### src/rtl/rxheaderbitp_pkg.sv
// Shared constants, state encoding and helpers for the RX access-code/header path.
// Field offsets and polynomials match the TX serializer.
package rxheaderbitp_pkg;

   localparam int TRAILER_LEN   = 4;
   localparam int HDR_TRIPLETS  = 18;
   localparam int HDR_FIELD_LEN = 10;
   localparam int HDR_BITS      = 3 * HDR_TRIPLETS;
   localparam int EDR_GUARD_LEN = 5;
   localparam int EDR_SYNC_LEN  = 11;

   localparam logic [7:0] HEC_POLY    = 8'hA7;
   localparam logic [6:0] WHITEN_TAPS = 7'h11;

   localparam int LT_ADDR_OFS = 0;
   localparam int TYPE_OFS    = 3;
   localparam int FLOW_OFS    = 7;
   localparam int ARQN_OFS    = 8;
   localparam int SEQN_OFS    = 9;

   typedef enum logic [2:0] {
      ST_IDLE,
      ST_TRAILER,
      ST_HEADER,
      ST_GUARD,
      ST_EDRSYNC
   } rx_state_e;

   function automatic logic [6:0] whiten_next(input logic [6:0] w);
      return {w[5:0], 1'b0} ^ ({7{w[6]}} & WHITEN_TAPS);
   endfunction

   function automatic logic maj3(input logic a, input logic b, input logic c);
      return (a & b) | (a & c) | (b & c);
   endfunction

endpackage

### src/rtl/rx_hec_lfsr.sv
// Serial 8-bit HEC checker: seeded with the UAP, fed header bits then check bits
// MSB-first; a good header leaves the register at zero.
module rx_hec_lfsr
   import rxheaderbitp_pkg::*;
(
   input  logic       clk_6M,
   input  logic       rst,
   input  logic       load,
   input  logic [7:0] seed,
   input  logic       shift,
   input  logic       din,
   output logic       zero
);

   logic [7:0] rem;

   always_ff @(posedge clk_6M) begin
      if (rst) begin
         rem <= '0;
      end else if (load) begin
         rem <= seed;
      end else if (shift) begin
         rem <= {rem[6:0], 1'b0} ^ ({8{rem[7] ^ din}} & HEC_POLY);
      end
   end

   assign zero = (rem == 8'h00);

endmodule

### src/rtl/rxheaderbitp.sv
// RX trailer/header decoder: FEC-1/3 majority vote, de-whitening, HEC check,
// field latch and BR/EDR payload start strobes.
//
// state      | meaning
// -----------+---------------------------------------------------------
// ST_IDLE    | waiting for sync_found_p
// ST_TRAILER | skipping the trailer bits
// ST_HEADER  | collecting 54 header bits, then one cycle for the HEC verdict
// ST_GUARD   | EDR guard time
// ST_EDRSYNC | EDR sync sequence, py_st_p at its end
module rxheaderbitp
   import rxheaderbitp_pkg::*;
(
   input  logic        clk_6M,
   input  logic        rst,
   input  logic        p_1us,
   input  logic        rxbit,
   input  logic        sync_found_p,
   input  logic        idpkt,
   input  logic        rx_abort,
   input  logic        packet_BRmode,
   input  logic        regi_rxwhitening,
   input  logic [7:0]  regi_hec_UAP,
   input  logic [27:0] CLK,
   input  logic [2:0]  regi_LT_ADDR,
   output logic        id_rcv_p,
   output logic        header_period,
   output logic        header_ok_p,
   output logic        header_err_p,
   output logic        lt_addr_match,
   output logic [2:0]  rx_LT_ADDR,
   output logic [3:0]  rx_packet_type,
   output logic        rx_FLOW,
   output logic        rx_ARQN,
   output logic        rx_SEQN,
   output logic        guard_st_p,
   output logic        edrsync11_st_p,
   output logic        py_st_p,
   output logic [6:0]  whitening
);

   rx_state_e    state;
   logic [5:0]   bitcnt;
   logic [1:0]   phase;
   logic [4:0]   trip;
   logic [3:0]   tmr;
   logic [1:0]   b_hist;
   logic [9:0]   field_sr;
   logic         hdr_done;
   logic         hdr_bit;
   logic         hec_load;
   logic         hec_shift;
   logic         hec_zero;
   logic         unused_clk;

   assign unused_clk = ^{CLK[27:7], CLK[0]};

   assign hdr_bit   = maj3(b_hist[0], b_hist[1], rxbit) ^ (regi_rxwhitening & whitening[6]);
   assign hec_load  = !rx_abort && (state == ST_IDLE) && p_1us && sync_found_p && !idpkt;
   assign hec_shift = !rx_abort && (state == ST_HEADER) && !hdr_done && p_1us && (phase == 2'd2);

   rx_hec_lfsr u_hec (
      .clk_6M (clk_6M),
      .rst    (rst),
      .load   (hec_load),
      .seed   (regi_hec_UAP),
      .shift  (hec_shift),
      .din    (hdr_bit),
      .zero   (hec_zero)
   );

   always_ff @(posedge clk_6M) begin
      if (rst) begin
         state          <= ST_IDLE;
         bitcnt         <= '0;
         phase          <= '0;
         trip           <= '0;
         tmr            <= '0;
         b_hist         <= '0;
         field_sr       <= '0;
         hdr_done       <= 1'b0;
         whitening      <= '0;
         id_rcv_p       <= 1'b0;
         header_period  <= 1'b0;
         header_ok_p    <= 1'b0;
         header_err_p   <= 1'b0;
         lt_addr_match  <= 1'b0;
         rx_LT_ADDR     <= '0;
         rx_packet_type <= '0;
         rx_FLOW        <= 1'b0;
         rx_ARQN        <= 1'b0;
         rx_SEQN        <= 1'b0;
         guard_st_p     <= 1'b0;
         edrsync11_st_p <= 1'b0;
         py_st_p        <= 1'b0;
      end else begin
         id_rcv_p       <= 1'b0;
         header_ok_p    <= 1'b0;
         header_err_p   <= 1'b0;
         guard_st_p     <= 1'b0;
         edrsync11_st_p <= 1'b0;
         py_st_p        <= 1'b0;

         if (rx_abort) begin
            state         <= ST_IDLE;
            header_period <= 1'b0;
            hdr_done      <= 1'b0;
         end else begin
            case (state)
               ST_IDLE: begin
                  if (p_1us && sync_found_p) begin
                     if (idpkt) begin
                        id_rcv_p <= 1'b1;
                     end else begin
                        state         <= ST_TRAILER;
                        bitcnt        <= '0;
                        phase         <= '0;
                        trip          <= '0;
                        tmr           <= 4'(TRAILER_LEN - 1);
                        header_period <= 1'b1;
                        whitening     <= {1'b1, CLK[6:1]};
                     end
                  end
               end

               ST_TRAILER: begin
                  if (p_1us) begin
                     if (tmr == 4'd0) state <= ST_HEADER;
                     else             tmr   <= tmr - 4'd1;
                  end
               end

               ST_HEADER: begin
                  // Verdict cycle: the HEC register has absorbed the last check bit.
                  if (hdr_done) begin
                     hdr_done <= 1'b0;
                     if (hec_zero) begin
                        header_ok_p    <= 1'b1;
                        rx_LT_ADDR     <= field_sr[LT_ADDR_OFS +: 3];
                        rx_packet_type <= field_sr[TYPE_OFS +: 4];
                        rx_FLOW        <= field_sr[FLOW_OFS];
                        rx_ARQN        <= field_sr[ARQN_OFS];
                        rx_SEQN        <= field_sr[SEQN_OFS];
                        lt_addr_match  <= (field_sr[LT_ADDR_OFS +: 3] == regi_LT_ADDR);
                        if (packet_BRmode) begin
                           py_st_p <= 1'b1;
                           state   <= ST_IDLE;
                        end else begin
                           guard_st_p <= 1'b1;
                           tmr        <= 4'(EDR_GUARD_LEN - 1);
                           state      <= ST_GUARD;
                        end
                     end else begin
                        header_err_p <= 1'b1;
                        state        <= ST_IDLE;
                     end
                  end else if (p_1us) begin
                     bitcnt <= bitcnt + 6'd1;
                     if (phase == 2'd2) begin
                        phase     <= '0;
                        trip      <= trip + 5'd1;
                        whitening <= whiten_next(whitening);
                        if (trip < 5'(HDR_FIELD_LEN)) field_sr <= {hdr_bit, field_sr[9:1]};
                     end else begin
                        b_hist[phase[0]] <= rxbit;
                        phase            <= phase + 2'd1;
                     end
                     if (bitcnt == 6'(HDR_BITS - 1)) begin
                        hdr_done      <= 1'b1;
                        header_period <= 1'b0;
                     end
                  end
               end

               ST_GUARD: begin
                  if (p_1us) begin
                     if (tmr == 4'd0) begin
                        edrsync11_st_p <= 1'b1;
                        tmr            <= 4'(EDR_SYNC_LEN - 1);
                        state          <= ST_EDRSYNC;
                     end else begin
                        tmr <= tmr - 4'd1;
                     end
                  end
               end

               ST_EDRSYNC: begin
                  if (p_1us) begin
                     if (tmr == 4'd0) begin
                        py_st_p <= 1'b1;
                        state   <= ST_IDLE;
                     end else begin
                        tmr <= tmr - 4'd1;
                     end
                  end
               end

               default: state <= ST_IDLE;
            endcase
         end
      end
   end

endmodule
### config.mk
export PLATFORM = ihp-sg13g2
export DESIGN_NAME = rxheaderbitp
export DESIGN_NICKNAME = d
export VERILOG_FILES = /design/src/rtl/rxheaderbitp_pkg.sv /design/src/rtl/rx_hec_lfsr.sv /design/src/rtl/rxheaderbitp.sv
export SDC_FILE = /design/constraint.sdc
export NUM_CORES = 1
export LEC_CHECK = 0
export BUFFER_PORTS_ARGS = -buffer_cell sg13g2_buf_2
export CORE_UTILIZATION = 50
export CTS_CLUSTER_SIZE = 7
export DETAILED_ROUTE_END_ITERATION = 7
export GPL_TIMING_DRIVEN = 0
export PLACE_DENSITY_LB_ADDON = 0.08
export SLEW_MARGIN = 20
export SYNTH_ARGS = -nofsm -noshare
export SYNTH_HDL_FRONTEND = slang
export SYNTH_SLANG_ARGS = --single-unit
### constraint.sdc
create_clock -name clk_6M -period 1.39 [get_ports clk_6M]
set_clock_uncertainty 0.2 [all_clocks]
set_input_delay 0.2085 -clock clk_6M [delete_from_list [all_inputs] [get_ports clk_6M]]
set_output_delay 0.2085 -clock clk_6M [all_outputs]
set_load 0.05 [all_outputs]
==> flow_summary_export.csv, run 1 <==
group,metric,value,unit
run_status,status,"finished, violations left",
run_status,violations,"max-fanout violations, negative setup slack",
power,clkPwrFrac,33.8,%
critical_path,critPathMaxStageDelay,0.21,ns
clock_tree,cts_tree,"done",
cells_and_area,nets,758,
place,placed_cell_area,8350,um2
die,core-area,14100,um2
route,metal4_length,831,um
route,metal2Wirelength,9360,um
synthesis,synth_area_per_cell,15.2,um2
place,gp_congestion,0.483,
route,drc_errors,0,
global_routing,grt_pass1_vias,4050,
power,p_comb_share,7.4,%
synthesis,seq_area_frac_synth,44.5,%
clock_tree,clk_pin_slew,0.04,ns
clock_tree,cts_num_sinks,66,
die,num_rows,31,
sta,worstMarginPinSlew,0.345,ns
power,powerDensity,416,nW/um2
critical_path,arrival,1.59,ns
power,power_frac_seq,58.8,%
sta,setup_ws,-0.176,ns
sta,finalHoldViolCount,0,
cells_and_area,layout_commonest_cell,"buf_2",
critical_path,crit_required,1.41,ns
sta,setup_viol,54,
cells_and_area,area_growth,46.2,%
critical_path,path_cells,"or2_1 -> buf_8 -> buf_1 -> or4_1 -> buf_4 -> nor3_1 -> mux2_1 -> and2_1",
power,vdd_drop_max,7.23,mV
sta,fin_crit_sh,113,%
critical_path,crit_type,"reg -> reg",
synthesis,ys_warn_count,1,
synthesis,synth_area,7260,um2
die,fp.dieH,156,um
cells_and_area,most-common-layout-cells,"buf_2, tiehi, dfrbpq_1",
synthesis,synthTopCellsByArea,"dfrbpq_1, a21oi_1, nand2_1, nand2b_1, a221oi_1",
synthesis,ys_seq_elements,66,
cells_and_area,drive_gt1_share,29.1,%
route,wl_metal3,6960,um
route,drt_iter0_drc,316,
synthesis,synth_top_area_share,44.5,%
cells_and_area,fin_area,10600,um2
clock_tree,cts-root-buf,"buf_4",
synthesis,synth_cells,478,
die,ioPinCount,73,
critical_path,cp_max_fo,7,
route,routed_wl,17200,um
critical_path,cp-end-kind,"register",
clock_tree,h-tree-depth,4,
cells_and_area,num_antenna_cells,0,
die,die_x,156,um
route,firstDrtPassIters,5,
sta,drv_fanout,1,
sta,post-route-min-period,1.57,ns
sta,max_freq,639,MHz
power,p_int,3.64,mW
power,p_total,4.42,mW
global_routing,track_usage,9.22,%
place,hpwl,11000,um
power,swShare,17.7,%
route,wl_per_cell,23.8,um
run,max_cap_viol_count,0,
power,p_sw,0.781,mW
place,dp_slack,-0.516,ns
synthesis,ys_types,36,
die,taps,0,
route,avgViaCountPerCell,5.88,
die,die_area,24200,um2
global_routing,gr-total-overflow,0,
place,io_buffers,46,
clock_tree,clk_latency,0.34,ns
min_path,hold_class,"in -> reg",
global_routing,grt_antenna_before_repair,0,
sta,relSlewSlack,86.2,%
global_routing,grt_pass1_wl,25600,um
critical_path,cp_slowest_cell,"mux2_1",
synthesis,synth_top_area_cell,"dfrbpq_1",
sta,drv_slew,0,
power,leakagePower,306,nW
sta,rsz0062_at_grt,"true",
clock_tree,numCtsBuffers,17,
critical_path,startpoint_type,"register",
clock_tree,clock_path_buffers,2,
route,ant_nets,0,
route,vias,4243,
global_routing,grt_max_degree,17,
die,start_util,51.7,%
## layout make-up
| type | count | area [um2] |
|---|---|---|
| buffer | 32 | 446 |
| clock buffer | 17 | 392 |
| clock inverter | 14 | 76.2 |
| fill | 601 | 3440 |
| inverter | 16 | 96.2 |
| multi-input combinational | 357 | 3850 |
| sequential | 66 | 3250 |
| tie | 66 | 479 |
| timing repair buffer | 154 | 2040 |
## power by group through the flow
stage               Clock (mW)  Sequential, mW  Combinational (mW)
floorplan                    0            2.63               0.146
global placement             0            2.62               0.216
detailed placement           0            2.62               0.228
CTS                       1.51            2.60               0.298
global route              1.60            2.60               0.356
finish                    1.49            2.60               0.329
## cell usage after synthesis
cell,n
a21o_1,12
a21oi_1,61
a221oi_1,18
a22oi_1,7
and2_1,10
and3_1,2
and4_1,1
buf_1,16
buf_2,12
buf_4,7
buf_8,3
dfrbpq_1,66
inv_1,15
inv_2,1
mux2_1,10
nand2_1,53
nand2_2,4
nand2b_1,40
nand2b_2,1
nand3_1,14
nand3b_1,4
nand4_1,6
nor2_1,25
nor2_2,3
nor2b_1,9
nor3_1,14
nor3_2,1
nor4_1,13
nor4_2,3
o21ai_1,22
or2_1,11
or3_1,1
or4_1,5
tiehi,1
xnor2_1,6
xor2_1,1
## critical path: cells and delay by family (launching register included)
kind	cells	cell delay [ns]
and+or+nand+nor	4	0.57
buffers and inverters	3	0.27
muxes	1	0.21
DFF	1	0.19
## sequential cells by signal, summed over array words and instances (netlist names), 2 cells and up
name	flops
field_sr	10
u_hec.rem	8
whitening	7
bitcnt	6
trip	5
rx_packet_type	4
tmr	4
rx_LT_ADDR	3
state	3
b_hist	2
phase	2
## per-layer routing
layer   share of wire [%]  GRT usage [%]  vias up
Metal3                 41           13.0      161
Metal1                  -              -     2139
Metal4                4.8          0.246        4
Metal2                 55           25.0     1939
Metal5              0.082              0        -
## cells by family after synthesis
kind of cell	Yosys count	synth area share [%]
AOI/OAI and AO/OA	120	17.1
xor gates and xnor gates	7	1.40
buffers and inverters	54	6.70
DFF	66	44.5
muxes	10	2.50
other	1	0.0999
and+or+nand+nor	220	27.7
## per-stage QoR
step	hold slack [ns]	utilization (%)	instances	TNS, ns
2_1_floorplan	0.0613	-	543	0
3_3_place_gp	0.0942	58.0	589	-4.13
3_5_place_dp	0.0974	59.4	616	-17.85
4_1_cts	0.000983	71.2	706	-2.39
5_1_grt	-0.00314	75.5	722	-8.60
6_report	0.0157	75.5	722	-5.04
## what timing repair did
action / in CTS / in global routing
setup endpoints to repair: 56 / 59
endpoints found under the hold margin: 23 / 0
pin swaps: 47 / 43
resized for setup: 94 / 71
hold buffers: 22 / 0
setup buffers: 44 / 22
## final timing paths
path	start	end	slack (ns)	cells after the start
setup / recovery	state[2]	b_hist[0]	-0.18	8
hold / removal	regi_hec_UAP[1]	u_hec.rem[1]	0.02	4
setup reg to reg	state[2]	b_hist[0]	-0.18	8
hold reg to reg	field_sr[6]	field_sr[5]	0.11	2
No activity file was read; power rests on OpenSTA's default activity.
==> run 2: changes to the inputs <==
==> constraint.sdc (replaced) <==
create_clock -name clk_6M -period 1.8 [get_ports clk_6M]
set_clock_uncertainty 0.2 [all_clocks]
set_input_delay 0.27 -clock clk_6M [delete_from_list [all_inputs] [get_ports clk_6M]]
set_output_delay 0.27 -clock clk_6M [all_outputs]
set_load 0.05 [all_outputs]
==> run 2 against run 1 <==
Effect of this change:
- the flow finishes with violations (max-fanout violations)
- die area unchanged
- register-to-register slack improved by 0.29 ns
- core utilization is 11 points lower
- critical path depth rose by 4
- maximum frequency fell by 7.3%
- flip-flop and latch count unchanged
- worst setup slack gained 0.29 ns
- clock power fell by 23%
- highest routed layer unchanged
- cell count fell by 7.9%
- first-iteration DRC count is 36% lower
- critical endpoint is now trip[1]
==> flow_summary_export.csv, run 2 (synthesis gave the netlist of run 1 again) <==
group,metric,value,unit
run_status,status,"finished, violations left",
run_status,violations,"max-fanout violations",
power,powerDensity,368,nW/um2
critical_path,startpoint_type,"register",
power,p_int,2.77,mW
place,dp_cells,616,
sta,fin_crit_sh,93.8,%
critical_path,cp_slowest_cell,"dfrbpq_1",
power,p_total,3.35,mW
die,die_area,24200,um2
min_path,hold_class,"in -> reg",
power,p_comb_share,5.9,%
power,clkPwrFrac,34.1,%
critical_path,reg2regPathDepth,12,
min_path,hold_depth,4,
place,hpwl,11500,um
route,wl_per_cell,22.9,um
place,gp_congestion,0.482,
sta,drv_slew,0,
clock_tree,clk_latency,0.33,ns
global_routing,track_usage,8.87,%
die,taps,0,
die,start_util,51.7,%
cells_and_area,reg.largest.list,"field_sr x10, u_hec.rem x8, whitening x7",
clock_tree,clk_pin_slew,0.03,ns
cells_and_area,area_growth,25.2,%
critical_path,cp_max_fo,8,
place,placed_cell_area,8350,um2
cells_and_area,final_util,64.7,%
power,p_sw,0.571,mW
route,drc_errors,0,
route,drt_iter0_drc,203,
clock_tree,cts_num_sinks,66,
power,leakagePower,356,nW
global_routing,grt.metal4_usage,0.246,%
cells_and_area,top_register,"field_sr",
min_path,holdCritStartpoint,"regi_hec_UAP[0]",
critical_path,crit_required,1.81,ns
sta,whs,0.0242,ns
sta,rsz0062_at_grt,"false",
critical_path,arrival,1.70,ns
route,ant_nets,0,
route,routed_wl,15200,um
critical_path,rr_endpoint,"trip[1]",
sta,worstMarginPinSlew,0.335,ns
run,max_cap_viol_count,0,
min_path,hold_end,"u_hec.rem[0]",
sta,max_freq,592,MHz
critical_path,path_cells,"or2_1 -> buf_4 -> buf_2 -> nor3_1 -> buf_2 -> buf_4 -> a22oi_1 -> buf_4 -> buf_8 -> buf_2 -> o21ai_1 -> a21oi_1",
power,swShare,17.1,%
critical_path,timing.rr.start,"state[2]",
critical_path,critPathMaxStageDelay,0.19,ns
global_routing,busiest_layer,"Metal2",
sta,relSlewSlack,86.7,%
die,fp.dieH,156,um
cells_and_area,largest_register_ffs,10,
place,dp_slack,-0.0796,ns
route,avgViaCountPerCell,5.82,
global_routing,grt_pass1_wl,24600,um
global_routing,use_metal3,13.2,%
clock_tree,numCtsBuffers,17,
global_routing,grt_antenna_before_repair,0,
sta,drv_fanout,1,
clock_tree,cts-root-buf,"buf_4",
cells_and_area,fill_cells,744,
cells_and_area,layout_commonest_cell,"buf_2",
die,num_rows,31,
critical_path,crit_type,"reg -> reg",
die,core-area,14100,um2
critical_path,r2r_setup_slack,0.11,ns
cells_and_area,fin_cells,665,
cells_and_area,fin_area,9100,um2
global_routing,use_metal2,23.3,%
power,power_frac_seq,60.0,%
sta,post-route-min-period,1.69,ns
sta,setup_viol,0,
sta,fin_tns_setup,0,ns
sta,finalHoldViolCount,0,
route,firstDrtPassIters,4,
die,ioPinCount,73,
route,vias,3872,
clock_tree,h-tree-depth,4,
global_routing,grt_max_degree,17,
place,io_buffers,46,
die,die_x,156,um
global_routing,gr-total-overflow,0,
power,vdd_drop_max,4.69,mV
clock_tree,cts_tree,"done",
cells_and_area,most-common-layout-cells,"buf_2, dfrbpq_1, tiehi",
critical_path,cp-end-kind,"register",
sta,setup_ws,0.111,ns
cells_and_area,nets,701,
global_routing,grt_pass1_vias,3893,
clock_tree,clock_path_buffers,2,
cells_and_area,num_antenna_cells,0,
cells_and_area,drive_gt1_share,16.8,%
==> run 2: cell count changes in the layout (fill, tap and decap cells not counted), sizes merged <==
cell         change
dlygate4sd3     -11
buf             -46
==> run 2: worst max-delay path by stage <==
stage / from / endpoint / slack (ns) / cells after the start
floorplan: whitening[6] / u_hec.rem[2] / 0.38 / 7
global placement: rx_abort / u_hec.rem[1] / 0.25 / 6
detailed placement: state[2] / trip[1] / -0.08 / 12
CTS: state[1] / u_hec.rem[1] / 0.02 / 10
global route: u_hec.rem[7] / tmr[2] / 0.002 / 8
finish: state[2] / trip[1] / 0.11 / 12
==> run 2: layout make-up <==
cell class | instances | area [um2] | share of cell area [%]
Inverter | 16 | 88.9 | 0.977
Multi-Input combinational cell | 357 | 3540 | 39.0
Tie cell | 66 | 479 | 5.27
Buffer | 38 | 397 | 4.37
Timing Repair Buffer | 91 | 885 | 9.73
Clock buffer | 17 | 392 | 4.31
Sequential cell | 66 | 3230 | 35.5
Clock inverter | 14 | 76.2 | 0.838
==> run 2: worst max-delay path: cells and delay by family (launching register included) <==
kind / cells / cell delay [ns]
buffers and inverters: 7 / 0.71
AO/OA/AOI/OAI: 3 / 0.25
AND/OR/NAND/NOR: 2 / 0.20
flip-flops: 1 / 0.19
==> run 2: power groups by stage <==
stage | Clock (mW) | Sequential, mW | Combinational, mW
6_report | 1.14 | 2.01 | 0.198
3_5_place_dp | 0 | 2.03 | 0.177
4_1_cts | 1.16 | 2.01 | 0.193
2_1_floorplan | 0 | 2.03 | 0.113
3_3_place_gp | 0 | 2.03 | 0.167
5_1_grt | 1.24 | 2.01 | 0.221
==> run 2: repair_timing <==
action	in CTS	in global routing
endpoints found under the setup margin	24	33
hold buffers	11	0
pin swaps	2	2
endpoints found under the hold margin	12	0
setup buffers	4	3
cloned	0	0
resized for setup	2	11
==> run 2: routing by layer <==
layer / share of wire (%) / wire length, um
Metal2: 55 / 8290
Metal3: 42 / 6400
Metal4: 3.2 / 494
Metal5: 0.12 / 18
==> run 3: changes to the inputs <==
--- a/config.mk
+++ b/config.mk
@@ -7,7 +7,7 @@
 export LEC_CHECK = 0
 export BUFFER_PORTS_ARGS = -buffer_cell sg13g2_buf_2
 export CORE_UTILIZATION = 50
-export CTS_CLUSTER_SIZE = 7
+export CTS_CLUSTER_SIZE = 6
 export DETAILED_ROUTE_END_ITERATION = 7
 export GPL_TIMING_DRIVEN = 0
 export PLACE_DENSITY_LB_ADDON = 0.08
==> constraint.sdc (replaced) <==
create_clock -name clk_6M -period 2.2 [get_ports clk_6M]
set_clock_uncertainty 0.2 [all_clocks]
set_input_delay 0.33 -clock clk_6M [delete_from_list [all_inputs] [get_ports clk_6M]]
set_output_delay 0.33 -clock clk_6M [all_outputs]
set_load 0.05 [all_outputs]
==> run 3 against run 2 <==
Effect of this change:
- the run still ends with max-fanout violations unresolved
- sequential share of layout area grew 0.72 points
- largest cell class unchanged
- clock power shrank 18%
- total power shrank 18%
- clock-buffer cell count is the same
- die area is the same
- critical endpoint unchanged
- first-iteration DRC count grew 3.0%
- cell count shrank 1.8%
- register-to-register slack gained 0.19 ns
- sequential power shrank 18%
==> flow_summary_export.csv, run 3 (synthesis gave the netlist of run 1 again) <==
group,metric,value,unit
critical_path,crit_required,2.21,ns
route,ant_nets,0,
run,max_cap_viol_count,0,
critical_path,startpoint_type,"register",
critical_path,timing.rr.start,"state[2]",
sta,setup_viol,0,
global_routing,grt_antenna_before_repair,0,
sta,fin_crit_sh,86.4,%
route,routed_wl,15000,um
clock_tree,clk_pin_slew,0.03,ns
route,metal4_length,669,um
cells_and_area,final_util,63.4,%
cells_and_area,nets,689,
sta,post-route-min-period,1.90,ns
sta,drv_fanout,1,
die,taps,0,
die,die_x,156,um
cells_and_area,top_register,"field_sr",
route,wl_metal3,6300,um
min_path,hold_depth,3,
power,leakagePower,364,nW
sta,rsz0062_at_grt,"false",
place,gp_congestion,0.482,
clock_tree,numCtsBuffers,17,
sta,finalHoldViolCount,0,
power,vdd_drop_max,3.85,mV
route,vias,3823,
route,drc_errors,0,
clock_tree,cts_tree,"done",
cells_and_area,num_antenna_cells,0,
cells_and_area,most-common-layout-cells,"dfrbpq_1, tiehi, a21oi_1",
route,metal2Wirelength,8000,um
clock_tree,cts_num_sinks,66,
global_routing,grt_pass1_vias,3855,
min_path,hold_end,"u_hec.rem[3]",
place,hpwl,11500,um
power,p_total,2.73,mW
min_path,hold_class,"in -> reg",
sta,drv_slew,0,
sta,fin_tns_setup,0,ns
clock_tree,h-tree-depth,4,
cells_and_area,fill_cells,749,
critical_path,cp_max_fo,8,
sta,whs,0.0333,ns
power,powerDensity,306,nW/um2
sta,max_freq,526,MHz
route,wl_per_cell,22.9,um
die,die_area,24200,um2
min_path,holdCritStartpoint,"regi_hec_UAP[3]",
cells_and_area,drive_gt1_share,15.0,%
global_routing,grt_max_degree,17,
die,core-area,14100,um2
critical_path,crit_type,"reg -> reg",
clock_tree,cts-root-buf,"buf_4",
critical_path,rr_endpoint,"trip[1]",
cells_and_area,area_growth,22.7,%
run_status,status,"finished, violations left",
die,num_rows,31,
cells_and_area,largest_register_ffs,10,
place,io_buffers,46,
critical_path,arrival,1.91,ns
sta,worstMarginPinSlew,0.338,ns
global_routing,gr-total-overflow,0,
global_routing,grt_pass1_wl,24400,um
run_status,violations,"max-fanout violations",
critical_path,r2r_setup_slack,0.30,ns
route,firstDrtPassIters,4,
clock_tree,clk_latency,0.33,ns
route,drt_iter0_drc,209,
global_routing,track_usage,8.80,%
critical_path,cp-end-kind,"register",
critical_path,reg2regPathDepth,12,
cells_and_area,reg.largest.list,"field_sr x10, u_hec.rem x8, whitening x7",
route,avgViaCountPerCell,5.85,
die,start_util,51.7,%
die,ioPinCount,73,
sta,relSlewSlack,86.5,%
die,fp.dieH,156,um
clock_tree,clock_path_buffers,2,
-- run 3: cell count changes in the layout (fill, tap and decap cells not counted) --
cell	delta
buf_4	-1
buf_1	+5
buf_8	-1
dlygate4sd3_1	-5
nand2_2	-2
buf_2	-10
nand2_1	+2
-- run 3: final cells by class --
type,instances,area [um2],share of cell area (%)
Inverter,16,88.9,0.997
Tie cell,66,479,5.37
Timing Repair Buffer,79,711,7.98
Buffer,38,397,4.46
Sequential cell,66,3230,36.3
Clock buffer,17,392,4.40
Clock inverter,14,76.2,0.855
Multi-Input combinational cell,357,3540,39.7
-- run 3: worst max path at each step --
| stage | from | endpoint | cells past startpoint |
|---|---|---|---|
| final | state[2] | trip[1] | 12 |
| after global routing | state[2] | trip[1] | 12 |
| after CTS | state[2] | trip[1] | 12 |
| after detailed placement | state[2] | trip[1] | 12 |
| after global placement | rx_abort | u_hec.rem[1] | 6 |
| after floorplan | p_1us | b_hist[0] | 7 |
-- run 3: worst max-delay path, cell delays in order, from the launching register on --
cell and delay (ns):
dfrbpq_1 0.19, or2_1 0.11, buf_4 0.07, buf_1 0.13, nor3_1 0.10, buf_2 0.12, buf_1 0.19, a22oi_1 0.10
buf_4 0.13, buf_8 0.08, buf_1 0.14, o21ai_1 0.13, a21oi_1 0.07
-- run 3: stage by stage --
stage	area, um2	std cells	worst slack (ns)
final	8910	653	0.300
after global routing	8910	653	0.164
after CTS	8910	653	0.310
after detailed placement	8350	616	0.320
after global placement	8150	589	0.588
after floorplan	7730	543	0.749
-- run 3: repair_timing --
item	in CTS	in global routing
setup buffers	0	0
endpoints found under the setup margin	0	0
hold buffers	6	0
gates resized for setup	0	0
hold endpoints to repair	6	0
-- run 3: report_power, final --
part	internal [mW]	switching (mW)
Sequential	1.64	0.00596
Clock	0.567	0.370
Combinational	0.0612	0.0927
Total	2.26	0.468
-- run 3: routing by layer --
| layer | up-vias | track usage (%) | part of all wire [%] |
|---|---|---|---|
| Metal3 | 131 | 13.1 | 42 |
| Metal4 | 0 | 0.246 | 4.5 |
| Metal2 | 1697 | 23.1 | 53 |
| Metal1 | 1995 | - | - |
| Metal5 | - | 0 | 0 |
